This design was run with a modified .lib file in place of the original IHP SG13G2 PDK's. Gate delays, capacitances and power were changed (see the excerpt below), so these are not the results of the original IHP SG13G2. The PDK's .lef, .gds and wire RC files are unchanged.

$ cat src/rtl/uart_apb_cmd_decoder.sv
// Byte-level UART command decoder feeding an APB master request port.
// Assembles read/write frames, issues one start pulse, and serialises the response back out.
module uart_apb_cmd_decoder #(
  parameter int unsigned TIMEOUT_CYCLES = 100000
) (
  input  logic        clk,
  input  logic        rst_n,
  input  logic [7:0]  rx_data,
  input  logic        rx_valid,
  output logic [7:0]  tx_data,
  output logic        tx_valid,
  input  logic        tx_ready,
  output logic [31:0] addr,
  output logic [31:0] wdata,
  output logic        write_en,
  output logic        start,
  output logic        ready,
  input  logic [31:0] rdata,
  input  logic        done,
  output logic        busy,
  output logic        rx_overrun
);

  // state  | meaning
  // IDLE   | waiting for a command byte
  // ADDR   | shifting in 4 address bytes
  // DATA   | shifting in 4 write-data bytes
  // ISSUE  | one-cycle start pulse to the APB master
  // WAIT   | waiting for done from the APB master
  // RESP   | sending response bytes to the UART transmitter
  typedef enum logic [2:0] {
    S_IDLE, S_ADDR, S_DATA, S_ISSUE, S_WAIT, S_RESP
  } state_t;

  localparam logic [7:0] CMD_WRITE = 8'h57;
  localparam logic [7:0] CMD_READ  = 8'h52;
  localparam logic [7:0] RSP_ERR   = 8'h45;
  localparam logic [7:0] RSP_ACK   = 8'h4B;

  state_t      state, state_nx;
  logic [1:0]  byte_cnt;
  logic [31:0] timer;
  logic [23:0] resp_shift;
  logic [1:0]  resp_left;
  logic        timeout_hit, tx_fire, last_byte;
  logic        start_nx, ready_nx, busy_nx, tx_valid_nx, overrun_nx;

  assign tx_fire   = tx_valid && tx_ready;
  assign last_byte = rx_valid && (byte_cnt == 2'd3);
  assign timeout_hit = (TIMEOUT_CYCLES != 32'd0) && !rx_valid &&
                       ((timer + 32'd1) == TIMEOUT_CYCLES);

  always_ff @(posedge clk or negedge rst_n) begin
    if (!rst_n) state <= S_IDLE;
    else        state <= state_nx;
  end

  always_comb begin
    state_nx = state;
    case (state)
      S_IDLE:
        if (rx_valid) begin
          if (rx_data == CMD_WRITE || rx_data == CMD_READ) state_nx = S_ADDR;
          else                                             state_nx = S_RESP;
        end
      S_ADDR:
        if (timeout_hit)    state_nx = S_IDLE;
        else if (last_byte) state_nx = write_en ? S_DATA : S_ISSUE;
      S_DATA:
        if (timeout_hit)    state_nx = S_IDLE;
        else if (last_byte) state_nx = S_ISSUE;
      S_ISSUE: state_nx = S_WAIT;
      S_WAIT:  if (done) state_nx = S_RESP;
      S_RESP:  if (tx_fire && resp_left == 2'd0) state_nx = S_IDLE;
      default: state_nx = S_IDLE;
    endcase
  end

  // Flags are decoded from the next state so the registered outputs line up with the state.
  always_comb begin
    start_nx    = (state_nx == S_ISSUE);
    ready_nx    = (state_nx == S_WAIT);
    busy_nx     = (state_nx != S_IDLE);
    tx_valid_nx = (state_nx == S_RESP);
    overrun_nx  = rx_valid && (state == S_ISSUE || state == S_WAIT || state == S_RESP);
  end

  always_ff @(posedge clk or negedge rst_n) begin
    if (!rst_n) begin
      start      <= 1'b0;
      ready      <= 1'b0;
      busy       <= 1'b0;
      tx_valid   <= 1'b0;
      rx_overrun <= 1'b0;
    end else begin
      start      <= start_nx;
      ready      <= ready_nx;
      busy       <= busy_nx;
      tx_valid   <= tx_valid_nx;
      rx_overrun <= overrun_nx;
    end
  end

  always_ff @(posedge clk or negedge rst_n) begin
    if (!rst_n) begin
      byte_cnt   <= 2'd0;
      timer      <= 32'd0;
      addr       <= 32'd0;
      wdata      <= 32'd0;
      write_en   <= 1'b0;
      tx_data    <= 8'd0;
      resp_shift <= 24'd0;
      resp_left  <= 2'd0;
    end else begin
      if (state == S_ADDR || state == S_DATA) begin
        if (rx_valid || timeout_hit) timer <= 32'd0;
        else                         timer <= timer + 32'd1;
        if (timeout_hit)   byte_cnt <= 2'd0;
        else if (rx_valid) byte_cnt <= byte_cnt + 2'd1;
      end else begin
        timer    <= 32'd0;
        byte_cnt <= 2'd0;
      end

      if (state == S_ADDR && rx_valid) addr  <= {addr[23:0], rx_data};
      if (state == S_DATA && rx_valid) wdata <= {wdata[23:0], rx_data};

      case (state)
        S_IDLE:
          if (rx_valid) begin
            if (rx_data == CMD_WRITE)     write_en <= 1'b1;
            else if (rx_data == CMD_READ) write_en <= 1'b0;
            else begin
              tx_data   <= RSP_ERR;
              resp_left <= 2'd0;
            end
          end
        S_WAIT:
          if (done) begin
            if (write_en) begin
              tx_data   <= RSP_ACK;
              resp_left <= 2'd0;
            end else begin
              tx_data    <= rdata[31:24];
              resp_shift <= rdata[23:0];
              resp_left  <= 2'd3;
            end
          end
        S_RESP:
          if (tx_fire && resp_left != 2'd0) begin
            tx_data    <= resp_shift[23:16];
            resp_shift <= {resp_shift[15:0], 8'd0};
            resp_left  <= resp_left - 2'd1;
          end
        default: ;
      endcase
    end
  end

endmodule
$ cat config.mk
export PLATFORM = ihp-sg13g2
export DESIGN_NAME = uart_apb_cmd_decoder
export DESIGN_NICKNAME = d
export VERILOG_FILES = /design/src/rtl/uart_apb_cmd_decoder.sv
export SDC_FILE = /design/constraint.sdc
export NUM_CORES = 1
export LEC_CHECK = 0
export ABC_AREA = 1
export BUFFER_PORTS_ARGS = -buffer_cell sg13g2_buf_2
export CAP_MARGIN = 20
export CORE_UTILIZATION = 56
export DETAILED_ROUTE_END_ITERATION = 10
export LIB_FILES = /design/modified/sg13g2_stdcell_typ_1p20V_25C.lib
export PLACE_DENSITY = 0.82
export SYNTH_ARGS = -nofsm -noshare
export SYNTH_HDL_FRONTEND = slang
export SYNTH_SLANG_ARGS = --single-unit
export TNS_END_PERCENT = 20
$ cat constraint.sdc
create_clock -name clk -period 1.51 [get_ports clk]
set_input_delay 0.302 -clock clk [delete_from_list [all_inputs] [get_ports clk]]
set_output_delay 0.302 -clock clk [all_outputs]
set_load 0.01 [all_outputs]
$ cat ihp-sg13g2_excerpts/config.mk
# From ihp-sg13g2/config.mk (excerpt)
# A value set with ?= is a default, which the design's own settings replace.
export DONT_USE_CELLS += \
sg13g2_lgcp_1 \
sg13g2_sighold \
sg13g2_slgcp_1 \
sg13g2_dfrbp_2
export IO_PLACER_V ?= Metal2
export IO_PLACER_H ?= Metal3
export CORE_MARGIN ?= 17.5
export PLACE_DENSITY ?= 0.65
export MIN_ROUTING_LAYER    ?= Metal2
export MAX_ROUTING_LAYER    ?= Metal5
$ cat ihp-sg13g2_excerpts/tech.lef
# From ihp-sg13g2/lef/sg13g2_tech.lef (excerpt)
LAYER Metal1
  TYPE ROUTING ;
  DIRECTION HORIZONTAL ;
  PITCH 0.42 ;
  WIDTH 0.16 ;
END Metal1
LAYER Metal2
  TYPE ROUTING ;
  DIRECTION VERTICAL ;
  PITCH 0.48 ;
  WIDTH 0.20 ;
END Metal2
LAYER Metal3
  TYPE ROUTING ;
  DIRECTION HORIZONTAL ;
  PITCH 0.42 ;
  WIDTH 0.20 ;
END Metal3
LAYER Metal4
  TYPE ROUTING ;
  DIRECTION VERTICAL ;
  PITCH 0.48 ;
  WIDTH 0.20 ;
END Metal4
LAYER Metal5
  TYPE ROUTING ;
  DIRECTION HORIZONTAL ;
  PITCH 0.42 ;
  WIDTH 0.20 ;
END Metal5
# From ihp-sg13g2/lef/sg13g2_stdcell.lef (excerpt)
SITE CoreSite
  CLASS CORE ;
  SIZE 0.48 BY 3.78 ;
END CoreSite
$ cat ihp-sg13g2_excerpts/setRC.tcl
# From ihp-sg13g2/setRC.tcl (excerpt)
# kohm/um and pF/um, for estimates until the routed wires are extracted.
set_layer_rc -layer Metal2 -resistance 2.53519E-03 -capacitance 1.69121E-04
set_layer_rc -layer Metal3 -resistance 1.54329E-03 -capacitance 1.82832E-04
set_layer_rc -layer Metal4 -resistance 6.31424E-04 -capacitance 1.66454E-04
set_layer_rc -layer Metal5 -resistance 6.84051E-04 -capacitance 8.57431E-05
set_wire_rc -signal -resistance 2.07259E-03 -capacitance 1.73072E-04
set_wire_rc -clock -resistance 2.48603E-03 -capacitance 1.44812E-04
$ cat ihp-sg13g2_excerpts/modified/cells.lib
/* modified .lib: these are not the original PDK's values */
/* An excerpt, not the whole library; the values are the modified ones that the flow read. Cells:
   for some kinds of gate, the type with the most total area after synthesis. It also covers part of
   the worst setup path after synthesis. Some of that path's arcs have their delay table, with only
   the index points near the path's slews and loads. Where several tables fit an arc's edges, the
   slowest sets its delay; tables that set no delay on this path are left out. The other tables are
   samples, cut to their first index points. Other cells, attributes and tables are omitted. */
/* /design/modified/sg13g2_stdcell_typ_1p20V_25C.lib (modified) */
library (sg13g2_stdcell_typ_1p20V_25C) {
  delay_model : table_lookup;
  capacitive_load_unit (1,pf);
  leakage_power_unit : "1pW";
  time_unit : "1ns";
  voltage_unit : "1V";
  nom_voltage : 1.2;
  power_lut_template (POWER_7x7ds1) {
    variable_1 : input_transition_time;
    variable_2 : total_output_net_capacitance;
  }
  lu_table_template (TIMING_DELAY_7x7ds1) {
    variable_1 : input_net_transition;
    variable_2 : total_output_net_capacitance;
  }
  power_lut_template (passive_POWER_7x1ds1) {
    variable_1 : input_transition_time;
  }
  cell (sg13g2_a21oi_1) {
    area : 9.072;
    cell_leakage_power : 215.217;
    pin (Y) {
      direction : "output";
      function : "!((A1*A2)+B1)";
      timing () {
        related_pin : "A1";
        timing_sense : negative_unate;
        timing_type : combinational;
        cell_rise (TIMING_DELAY_7x7ds1) {
          index_1 ("0.0186, 0.0966, 0.174");
          index_2 ("0.001, 0.0234, 0.039");
          values ( \
            "0.045972, 0.175129, 0.263361", \
            "0.0711948, 0.206939, 0.295587", \
            "0.0850019, 0.233683, 0.323459" \
          );
        }
      }
    }
    pin (A1) {
      direction : "input";
      capacitance : 0.002381;
      rise_capacitance : 0.00235888;
      fall_capacitance : 0.00240312;
    }
    pin (A2) {
      direction : "input";
      capacitance : 0.0024091;
      rise_capacitance : 0.0024457;
      fall_capacitance : 0.0023725;
    }
    pin (B1) {
      direction : "input";
      capacitance : 0.00227385;
      rise_capacitance : 0.00232955;
      fall_capacitance : 0.00221815;
    }
  }
  cell (sg13g2_and2_1) {
    area : 9.072;
    cell_leakage_power : 327.512;
    pin (X) {
      direction : "output";
      function : "(A*B)";
      timing () {
        related_pin : "A";
        timing_sense : positive_unate;
        timing_type : combinational;
        cell_rise (TIMING_DELAY_7x7ds1) {
          index_1 ("0.0186, 0.0966");
          index_2 ("0.001, 0.0234, 0.039");
          values ( \
            "0.0629826, 0.128328, 0.169846", \
            "0.0935628, 0.159833, 0.201278" \
          );
        }
      }
    }
    pin (A) {
      direction : "input";
      capacitance : 0.00264426;
      rise_capacitance : 0.00264614;
      fall_capacitance : 0.00264237;
    }
    pin (B) {
      direction : "input";
      capacitance : 0.00263756;
      rise_capacitance : 0.00269308;
      fall_capacitance : 0.00258205;
    }
  }
  cell (sg13g2_buf_1) {
    area : 7.2576;
    cell_leakage_power : 269.173;
    pin (X) {
      direction : "output";
      function : "A";
    }
    pin (A) {
      direction : "input";
      capacitance : 0.00233129;
      rise_capacitance : 0.00236151;
      fall_capacitance : 0.00230107;
    }
  }
  cell (sg13g2_buf_8) {
    area : 23.5872;
    pin (X) {
      direction : "output";
      function : "A";
      timing () {
        related_pin : "A";
        timing_sense : positive_unate;
        timing_type : combinational;
        cell_rise (TIMING_DELAY_7x7ds1) {
          index_1 ("0.0186, 0.0966, 0.174");
          index_2 ("0.001, 0.1872");
          values ( \
            "0.03017, 0.0695039", \
            "0.0505864, 0.0905553", \
            "0.063869, 0.104898" \
          );
        }
      }
    }
    pin (A) {
      direction : "input";
      capacitance : 0.00882275;
      rise_capacitance : 0.00897012;
      fall_capacitance : 0.0086754;
    }
  }
  cell (sg13g2_dfrbpq_1) {
    area : 48.9888;
    cell_leakage_power : 985.296;
    pin (Q) {
      direction : "output";
      function : "IQ";
      timing () {
        related_pin : "CLK";
        timing_sense : non_unate;
        timing_type : rising_edge;
        cell_rise (TIMING_DELAY_7x7ds1) {
          index_1 ("0.0186, 0.0966");
          index_2 ("0.001, 0.0234, 0.039");
          values ( \
            "0.0890978, 0.126287, 0.150977", \
            "0.110513, 0.14803, 0.172786" \
          );
        }
      }
    }
    pin (CLK) {
      direction : "input";
      capacitance : 0.00268659;
      rise_capacitance : 0.00288027;
      fall_capacitance : 0.00246063;
      internal_power () {
        rise_power (passive_POWER_7x1ds1) {
          index_1 ("0.0186, 0.0966");
          values ( \
            "0.00817463, 0.00788877" \
          );
        }
      }
    }
    pin (D) {
      direction : "input";
      capacitance : 0.00137703;
      rise_capacitance : 0.00136724;
      fall_capacitance : 0.00138683;
    }
    pin (RESET_B) {
      direction : "input";
      capacitance : 0.00493406;
      rise_capacitance : 0.00494369;
      fall_capacitance : 0.00492603;
    }
    ff (IQ,IQN) {
      clear : "RESET_B'";
      clocked_on : "CLK";
      next_state : "D";
    }
  }
  cell (sg13g2_inv_1) {
    area : 5.4432;
    cell_leakage_power : 83.1642;
    pin (Y) {
      direction : "output";
      function : "!(A)";
      timing () {
        related_pin : "A";
        timing_sense : negative_unate;
        timing_type : combinational;
        cell_rise (TIMING_DELAY_7x7ds1) {
          index_1 ("0.0186, 0.0966, 0.174");
          index_2 ("0.001, 0.0234");
          values ( \
            "0.0193308, 0.0798031", \
            "0.0374434, 0.119736", \
            "0.0464917, 0.151368" \
          );
        }
      }
    }
    pin (A) {
      direction : "input";
      capacitance : 0.00266673;
      rise_capacitance : 0.00271486;
      fall_capacitance : 0.00261861;
    }
  }
  cell (sg13g2_mux2_1) {
    area : 18.144;
    cell_leakage_power : 423.703;
    pin (X) {
      direction : "output";
      function : "(!S*A0)+(S*A1)";
      timing () {
        related_pin : "A0";
        timing_sense : positive_unate;
        timing_type : combinational;
        cell_rise (TIMING_DELAY_7x7ds1) {
          index_1 ("0.0186, 0.0966");
          index_2 ("0.001, 0.0234, 0.039");
          values ( \
            "0.0583219, 0.110455, 0.143224", \
            "0.0845385, 0.136917, 0.169757" \
          );
        }
      }
      internal_power () {
        related_pin : "S";
        rise_power (POWER_7x7ds1) {
          index_1 ("0.0186, 0.0966");
          index_2 ("0.001, 0.0234, 0.039");
          values ( \
            "0.00962138, 0.0100248, 0.010054", \
            "0.00952456, 0.00990753, 0.00996944" \
          );
        }
      }
    }
    pin (A0) {
      direction : "input";
      capacitance : 0.00275274;
      rise_capacitance : 0.00279478;
      fall_capacitance : 0.0027107;
    }
    pin (A1) {
      direction : "input";
      capacitance : 0.00285576;
      rise_capacitance : 0.00289763;
      fall_capacitance : 0.0028139;
    }
    pin (S) {
      direction : "input";
      capacitance : 0.00499981;
      rise_capacitance : 0.00504562;
      fall_capacitance : 0.00495399;
    }
  }
  cell (sg13g2_nand2_1) {
    area : 7.2576;
    cell_leakage_power : 175.49;
    pin (Y) {
      direction : "output";
      function : "!(A*B)";
    }
    pin (A) {
      direction : "input";
      capacitance : 0.00245304;
      rise_capacitance : 0.00248849;
      fall_capacitance : 0.00241759;
    }
    pin (B) {
      direction : "input";
      capacitance : 0.0025314;
      rise_capacitance : 0.00263163;
      fall_capacitance : 0.00243117;
    }
  }
  cell (sg13g2_nand2_2) {
    area : 10.8864;
    pin (Y) {
      direction : "output";
      function : "!(A*B)";
      timing () {
        related_pin : "A";
        timing_sense : negative_unate;
        timing_type : combinational;
        cell_rise (TIMING_DELAY_7x7ds1) {
          index_1 ("0.0186, 0.0966");
          index_2 ("0.001, 0.0468");
          values ( \
            "0.0122669, 0.0520159", \
            "0.0233831, 0.0776112" \
          );
        }
      }
    }
    pin (A) {
      direction : "input";
      capacitance : 0.00475288;
      rise_capacitance : 0.00483159;
      fall_capacitance : 0.00467418;
    }
    pin (B) {
      direction : "input";
      capacitance : 0.00485616;
      rise_capacitance : 0.00505946;
      fall_capacitance : 0.00465286;
    }
  }
  cell (sg13g2_nor2_1) {
    area : 7.2576;
    cell_leakage_power : 176.627;
    pin (Y) {
      direction : "output";
      function : "!(A+B)";
      internal_power () {
        related_pin : "B";
        rise_power (POWER_7x7ds1) {
          index_1 ("0.0186, 0.0966");
          index_2 ("0.001, 0.0234, 0.039");
          values ( \
            "0.00221144, 0.00262507, 0.00262755", \
            "0.00212886, 0.0023743, 0.00240947" \
          );
        }
      }
    }
    pin (A) {
      direction : "input";
      capacitance : 0.00231092;
      rise_capacitance : 0.00228926;
      fall_capacitance : 0.00233258;
    }
    pin (B) {
      direction : "input";
      capacitance : 0.00221849;
      rise_capacitance : 0.00227451;
      fall_capacitance : 0.00216246;
    }
  }
  cell (sg13g2_nor2_2) {
    area : 10.8864;
    pin (Y) {
      direction : "output";
      function : "!(A+B)";
      timing () {
        related_pin : "B";
        timing_sense : negative_unate;
        timing_type : combinational;
        cell_fall (TIMING_DELAY_7x7ds1) {
          index_1 ("0.0186, 0.0966, 0.174");
          index_2 ("0.001, 0.0234");
          values ( \
            "0.0100761, 0.0242813", \
            "0.019703, 0.0443954", \
            "0.0247767, 0.0575606" \
          );
        }
      }
    }
    pin (A) {
      direction : "input";
      capacitance : 0.00441052;
      rise_capacitance : 0.00437578;
      fall_capacitance : 0.00444527;
    }
    pin (B) {
      direction : "input";
      capacitance : 0.00425928;
      rise_capacitance : 0.00437085;
      fall_capacitance : 0.00414771;
    }
  }
  cell (sg13g2_nor4_2) {
    area : 21.7728;
    pin (Y) {
      direction : "output";
      function : "!(A+B+C+D)";
      timing () {
        related_pin : "D";
        timing_sense : negative_unate;
        timing_type : combinational;
        cell_rise (TIMING_DELAY_7x7ds1) {
          index_1 ("0.0186, 0.0966");
          index_2 ("0.001, 0.0468, 0.078");
          values ( \
            "0.0317556, 0.173356, 0.267559", \
            "0.044134, 0.186421, 0.280988" \
          );
        }
      }
    }
    pin (A) {
      direction : "input";
      capacitance : 0.00437675;
      rise_capacitance : 0.00432619;
      fall_capacitance : 0.0044273;
    }
    pin (B) {
      direction : "input";
      capacitance : 0.00434504;
      rise_capacitance : 0.00433186;
      fall_capacitance : 0.00435822;
    }
    pin (C) {
      direction : "input";
      capacitance : 0.00431077;
      rise_capacitance : 0.00433211;
      fall_capacitance : 0.00428942;
    }
    pin (D) {
      direction : "input";
      capacitance : 0.00420582;
      rise_capacitance : 0.0043462;
      fall_capacitance : 0.00406544;
    }
  }
  cell (sg13g2_o21ai_1) {
    area : 9.072;
    cell_leakage_power : 260.878;
    pin (Y) {
      direction : "output";
      function : "!((A1+A2)*B1)";
      timing () {
        related_pin : "A1";
        timing_sense : negative_unate;
        timing_type : combinational;
        cell_rise (TIMING_DELAY_7x7ds1) {
          index_1 ("0.0186, 0.0966, 0.174");
          index_2 ("0.001, 0.0234, 0.039");
          values ( \
            "0.0574837, 0.192319, 0.284646", \
            "0.0819995, 0.220188, 0.312758", \
            "0.0979402, 0.244038, 0.336947" \
          );
        }
      }
    }
    pin (A1) {
      direction : "input";
      capacitance : 0.00259609;
      rise_capacitance : 0.00266742;
      fall_capacitance : 0.00252477;
    }
    pin (A2) {
      direction : "input";
      capacitance : 0.00257226;
      rise_capacitance : 0.00271621;
      fall_capacitance : 0.00242832;
    }
    pin (B1) {
      direction : "input";
      capacitance : 0.00247142;
      rise_capacitance : 0.00254071;
      fall_capacitance : 0.00240212;
    }
  }
  cell (sg13g2_xnor2_1) {
    area : 14.5152;
    cell_leakage_power : 290.203;
    pin (Y) {
      direction : "output";
      function : "!(A^B)";
      timing () {
        related_pin : "B";
        timing_sense : positive_unate;
        timing_type : combinational;
        when : "A";
        cell_fall (TIMING_DELAY_7x7ds1) {
          index_1 ("0.0186, 0.0966");
          index_2 ("0.001, 0.0234");
          values ( \
            "0.0532355, 0.120761", \
            "0.0769289, 0.14624" \
          );
        }
      }
    }
    pin (A) {
      direction : "input";
      capacitance : 0.00539692;
      rise_capacitance : 0.00542878;
      fall_capacitance : 0.00536506;
    }
    pin (B) {
      direction : "input";
      capacitance : 0.00488478;
      rise_capacitance : 0.00490523;
      fall_capacitance : 0.00486433;
    }
  }
}
(results with the modified .lib)
---- The excerpt's cells in the synthesized netlist ----
instances and area
  cell                           number  area (um2)
  dfrbpq_1                       141     6907.4
  mux2_1                         45      816.5
  nor2_1                         83      602.4
  a21oi_1                        53      480.8
  inv_1                          66      359.3
  o21ai_1                        33      299.4
  xnor2_1                        19      275.8
  nor2_2                         23      250.4
  nand2_1                        34      246.8
  buf_1                          24      174.2
  buf_8                          3       70.8
  nand2_2                        4       43.5
  nor4_2                         1       21.8
  and2_1                         2       18.1
  types not in the excerpt (15)  93      986.9
  all cells                      624     11554.0

---- Cell delays on the worst setup path before layout ----
OpenSTA, ideal clock, no wires.
launch
  path type ............................... flip-flop to flip-flop
  launch clock arrival .................... 0.0000 ns
arcs
  cell      arc       edge in and out  input slew (ns)  fanout  load capacitance (pF)  cell delay (ns)  output arrival (ns)
  dfrbpq_1  CLK to Q  rise to rise     0.0000           3       0.0146                 0.1066           0.1066
  nand2_2   A to Y    rise to fall     0.0396           3       0.0111                 0.0341           0.1407
  nor3_2    C to Y    fall to rise     0.0291           4       0.0123                 0.0515           0.1922
  nand3_1   A to Y    rise to fall     0.0579           1       0.0036                 0.0442           0.2363
  buf_4     A to X    fall to fall     0.0369           5       0.0156                 0.0440           0.2803
  nor3_2    C to Y    fall to rise     0.0149           2       0.0048                 0.0317           0.3120
  nand3_1   A to Y    rise to fall     0.0342           2       0.0065                 0.0499           0.3619
  nor3_2    C to Y    fall to rise     0.0479           3       0.0099                 0.0488           0.4107
  nand3_1   A to Y    rise to fall     0.0516           1       0.0036                 0.0428           0.4535
  buf_4     A to X    fall to fall     0.0362           4       0.0152                 0.0436           0.4972
  nor4_2    D to Y    fall to rise     0.0147           4       0.0125                 0.0666           0.5637
  nand3_1   A to Y    rise to fall     0.0844           3       0.0114                 0.0798           0.6435
  nor3_2    C to Y    fall to rise     0.0741           3       0.0098                 0.0527           0.6962
  nand3_1   A to Y    rise to fall     0.0532           3       0.0110                 0.0712           0.7674
  xnor2_1   B to Y    fall to fall     0.0704           2       0.0043                 0.0792           0.8466
  nor2_1    A to Y    fall to rise     0.0353           1       0.0051                 0.0362           0.8828
  nand2_2   B to Y    rise to fall     0.0313           1       0.0041                 0.0266           0.9094
  nor3_2    C to Y    fall to rise     0.0155           5       0.0134                 0.0517           0.9611
  nor2_2    B to Y    rise to fall     0.0607           1       0.0047                 0.0185           0.9797
  nand2_2   A to Y    fall to rise     0.0153           5       0.0315                 0.0378           1.0175
  buf_8     A to X    rise to rise     0.0483           10      0.0437                 0.0470           1.0645
  nor2_2    B to Y    rise to fall     0.0196           1       0.0014                 0.0104           1.0750
end of the path
  arrival ................................. 1.0750 ns
  required time ........................... 1.4441 ns
  path slack .............................. 0.3692 ns

(results with the modified .lib)
==> flow_summary.ini <==
[status]
run_status = complete, but fails checks
failed_checks = fanout limit

[critical_path]
critical_path.n_buffers_inverters = 3
critPathCaptureType = flop
critical_path.cell_chain = nand2_2 -> nor3_2 -> nand3_1 -> nor3_2 -> nand3_1 -> nor3_2 -> nand3_1 -> nor4_2 -> nand3_1 -> buf_2 -> nor3_2 -> nand3_1 -> buf_1 -> xnor2_1 -> nor2_1 -> nand2_2 -> nor3_2 -> nor2_2 -> nand2_2 -> buf_2 -> nor2b_1
r2r_setup_slack_ns = 0.11
reg2reg_to = timer[6]
cp.required_ns = 1.63
critical_path.startpoint_type = flop
cp_top_family = simple AND/OR/NAND/NOR gates
timing.critical_path.arrival_ns = 1.52
cpPeakStageDelay_ns = 0.12
critical_path.max_fanout = 8
worstRegToRegCells = 21
critical_path.slowest_cell = sg13g2_dfrbpq_1
worstSetupPathType = reg -> reg
timing.rr.start = timer[0]

[floorplan]
die_h_um = 179
start_util_pct = 57.8
fp.dieW_um = 179
placeableCoreArea_mm2 = 0.0200
taps = 0
overall_die_area_mm2 = 0.0319
num_rows = 37
i_o_pins = 123

[drt]
dr.pass1.iters = 4
drt_first_iter_violations = 253
drcViolationCount = 0
detail_route.wirelength_um = 22300
wl_per_cell_um = 26.5
routed-via-count = 5009
post_drt_via_cell_ratio = 5.96
final_antenna_net_count = 0

[power]
pwr-share-seq_pct = 41.4
p_sw_mw = 3.10
peakVddDrop_mv = 8.87
power_leakage_nw = 870
swShare_pct = 25.0
share_of_total_power_in_combinational_logic_pct = 19.9
p_int_mw = 9.31
power.clock.fraction_pct = 38.7
power-per-cell-area_mw_per_mm2 = 856

[cts]
cts-hold-fix-buffers = 0
clock_transition_at_the_registers_of_the_reported_paths_ns = 0.01
cts.htree.levels = 5
cts_tree = done
clk_path_buf_depth = 3
tritoncts.num_buffers = 49
clk_latency_ns = 0.19
numClockSinks = 141
clk_root_buffer_cell = sg13g2_buf_8

[worst_hold_path]
hold_path_end = timer[0]
hp-start = timer[0]
worst_hold_path_type = reg -> reg
hold_depth = 1

[synthesis]
yosys_warnings = 1
synth.top_cells.by_area = sg13g2_dfrbpq_1 60%, sg13g2_mux2_1 7.1%, sg13g2_nor2_1 5.2%
share_of_the_yosys_chip_area_belonging_to_registers_pct = 59.8
netlist_instances = 624
yosysUniqueCellTypes = 29
syn-num-nets = 669
synthesis.area_per_instance_um2 = 18.5
synth-seq-cells = 141
synth_top_area_cell = sg13g2_dfrbpq_1
synthDominantCellAreaShare_pct = 59.8
mappedNetlistArea_mm2 = 0.0116

[cells_and_area]
mostFrequentLayoutCells = 143 x sg13g2_buf_2, 141 x sg13g2_dfrbpq_1, 83 x sg13g2_nor2_1, 66 x sg13g2_inv_1, 53 x sg13g2_a21oi_1
fillers = 811
antennaDiodeCount = 0
final_cells = 841
num-nets-final = 875
final_layout_size_suffix_gt1_share_pct = 28.9
area_growth_syn_to_layout_pct = 25.4
most_frequent_standard_cell_in_the_layout_excluding_fill_and_tap_cells = sg13g2_buf_2
stdcell_area_mm2 = 0.0145

[flow_run]
timing.max_cap.violations = 0

[sta]
timing_hold_violations_final = 0
relSlewSlack_pct = 89.5
timing.final.crit_share_pct = 92.9
setup_slack_ns = 0.107
fin_worst_skew_ns = 0.00716
final_period_minus_worst_setup_slack_ns = 1.40
fanout_violations = 1
timing.final.setup_violations = 0
timing_worst_slew_pin_value_ns = 0.262
number_of_max_slew_violations_in_the_final_report = 0
max_freq_ghz = 0.713

[placed_design]
gp_congestion = 0.533
dp_worst_setup_slack_ns = 0.0914
post-place-cells = 771
dp.final_hpwl_um = 15900
dpl_cell_area_mm2 = 0.0128
io_buffers = 122

[global_route]
grt_pass1_vias = 5138
grt_start_max_net_pins = 17
number_of_antenna_violations_at_the_first_check_in_global_routing = 0
grt_use_total_pct = 9.55
grt.overflow.total = 0
grt_first_pass_wirelength_um = 35300
==> area by class of cell <==
cell class / count / area (um2) / area share (%)
Timing Repair Buffer: 184 / 1590 / 10.9
Sequential cell: 141 / 6910 / 47.7
Clock buffer: 62 / 1620 / 11.2
Multi-Input combinational cell: 386 / 4000 / 27.6
Inverter: 68 / 374 / 2.58
==> cell usage after synthesis <==
master           instances
sg13g2_a21o_1            2
sg13g2_a21oi_1          53
sg13g2_a21oi_2           1
sg13g2_a221oi_1          2
sg13g2_a22oi_1           3
sg13g2_and2_1            2
sg13g2_buf_1            24
sg13g2_buf_4             2
sg13g2_buf_8             3
sg13g2_dfrbpq_1        141
sg13g2_inv_1            66
sg13g2_inv_2             2
sg13g2_mux2_1           45
sg13g2_nand2_1          34
sg13g2_nand2_2           4
sg13g2_nand2b_1         10
sg13g2_nand3_1          22
sg13g2_nand4_1           1
sg13g2_nor2_1           83
sg13g2_nor2_2           23
sg13g2_nor2b_1           7
sg13g2_nor2b_2          10
sg13g2_nor3_1           19
sg13g2_nor3_2            8
sg13g2_nor4_1            3
sg13g2_nor4_2            1
sg13g2_o21ai_1          33
sg13g2_xnor2_1          19
sg13g2_xor2_1            1
==> power by group through the flow <==
stage | clock network (mW) | registers [mW] | logic, mW
5_1_grt | 4.99 | 5.22 | 2.77
2_1_floorplan | 0 | 5.13 | 1.39
3_3_place_gp | 0 | 5.10 | 2.32
6_report | 4.80 | 5.13 | 2.47
3_5_place_dp | 0 | 5.12 | 2.41
4_1_cts | 4.81 | 5.14 | 2.46
==> metrics by stage <==
step | power, mW | hold WS, ns | utilization, % | TNS (ns)
finish | 12.4 | 0.151 | 72.4 | 0
floorplan | 6.52 | 0.142 | - | 0
global route | 13.0 | 0.155 | 72.4 | -0.357
global placement | 7.41 | 0.147 | 63.9 | 0
CTS | 12.4 | 0.152 | 72.0 | 0
detailed placement | 7.53 | 0.150 | 63.9 | 0
==> flip-flops by register name (all words and copies together) (netlist names) <==
| name | flops |
|---|---|
| wdata | 32 |
| tx_data | 8 |
| resp_left | 2 |
| timer | 32 |
| ready | 1 |
| tx_valid | 1 |
| addr | 32 |
| resp_shift | 24 |
| start | 1 |
| byte_cnt | 2 |
| rx_overrun | 1 |
| busy | 1 |
| write_en | 1 |
| state | 3 |
==> cell families after synthesis <==
kind of cell | share of synthesized area [%]
AOI/OAI and AO/OA | 7.63
xor gates and xnor gates | 2.51
buffers and inverters | 5.61
DFF | 59.8
muxes | 7.07
and+or+nand+nor | 17.4
==> layer usage <==
metal / track usage [%] / routed length [um]
Metal5: 0 / 0
Metal3: 14.4 / 9760
Metal4: 0 / 696
Metal2: 24.9 / 11900
==> how the worst max path moves through the flow <==
stage	from	endpoint	slack (ns)	depth (start not counted)
floorplan	timer[0]	timer[22]	0.37	21
global placement	timer[0]	timer[0]	0.19	19
detailed placement	timer[0]	timer[2]	0.09	19
CTS	timer[0]	timer[2]	0.08	19
global route	timer[0]	timer[29]	-0.02	21
finish	timer[0]	timer[6]	0.11	21
==> timing repair <==
action,CTS,global route
setup endpoints to repair,0,29
setup buffers,0,8
resized for setup,0,6
Power figures use the tool's default switching activity.
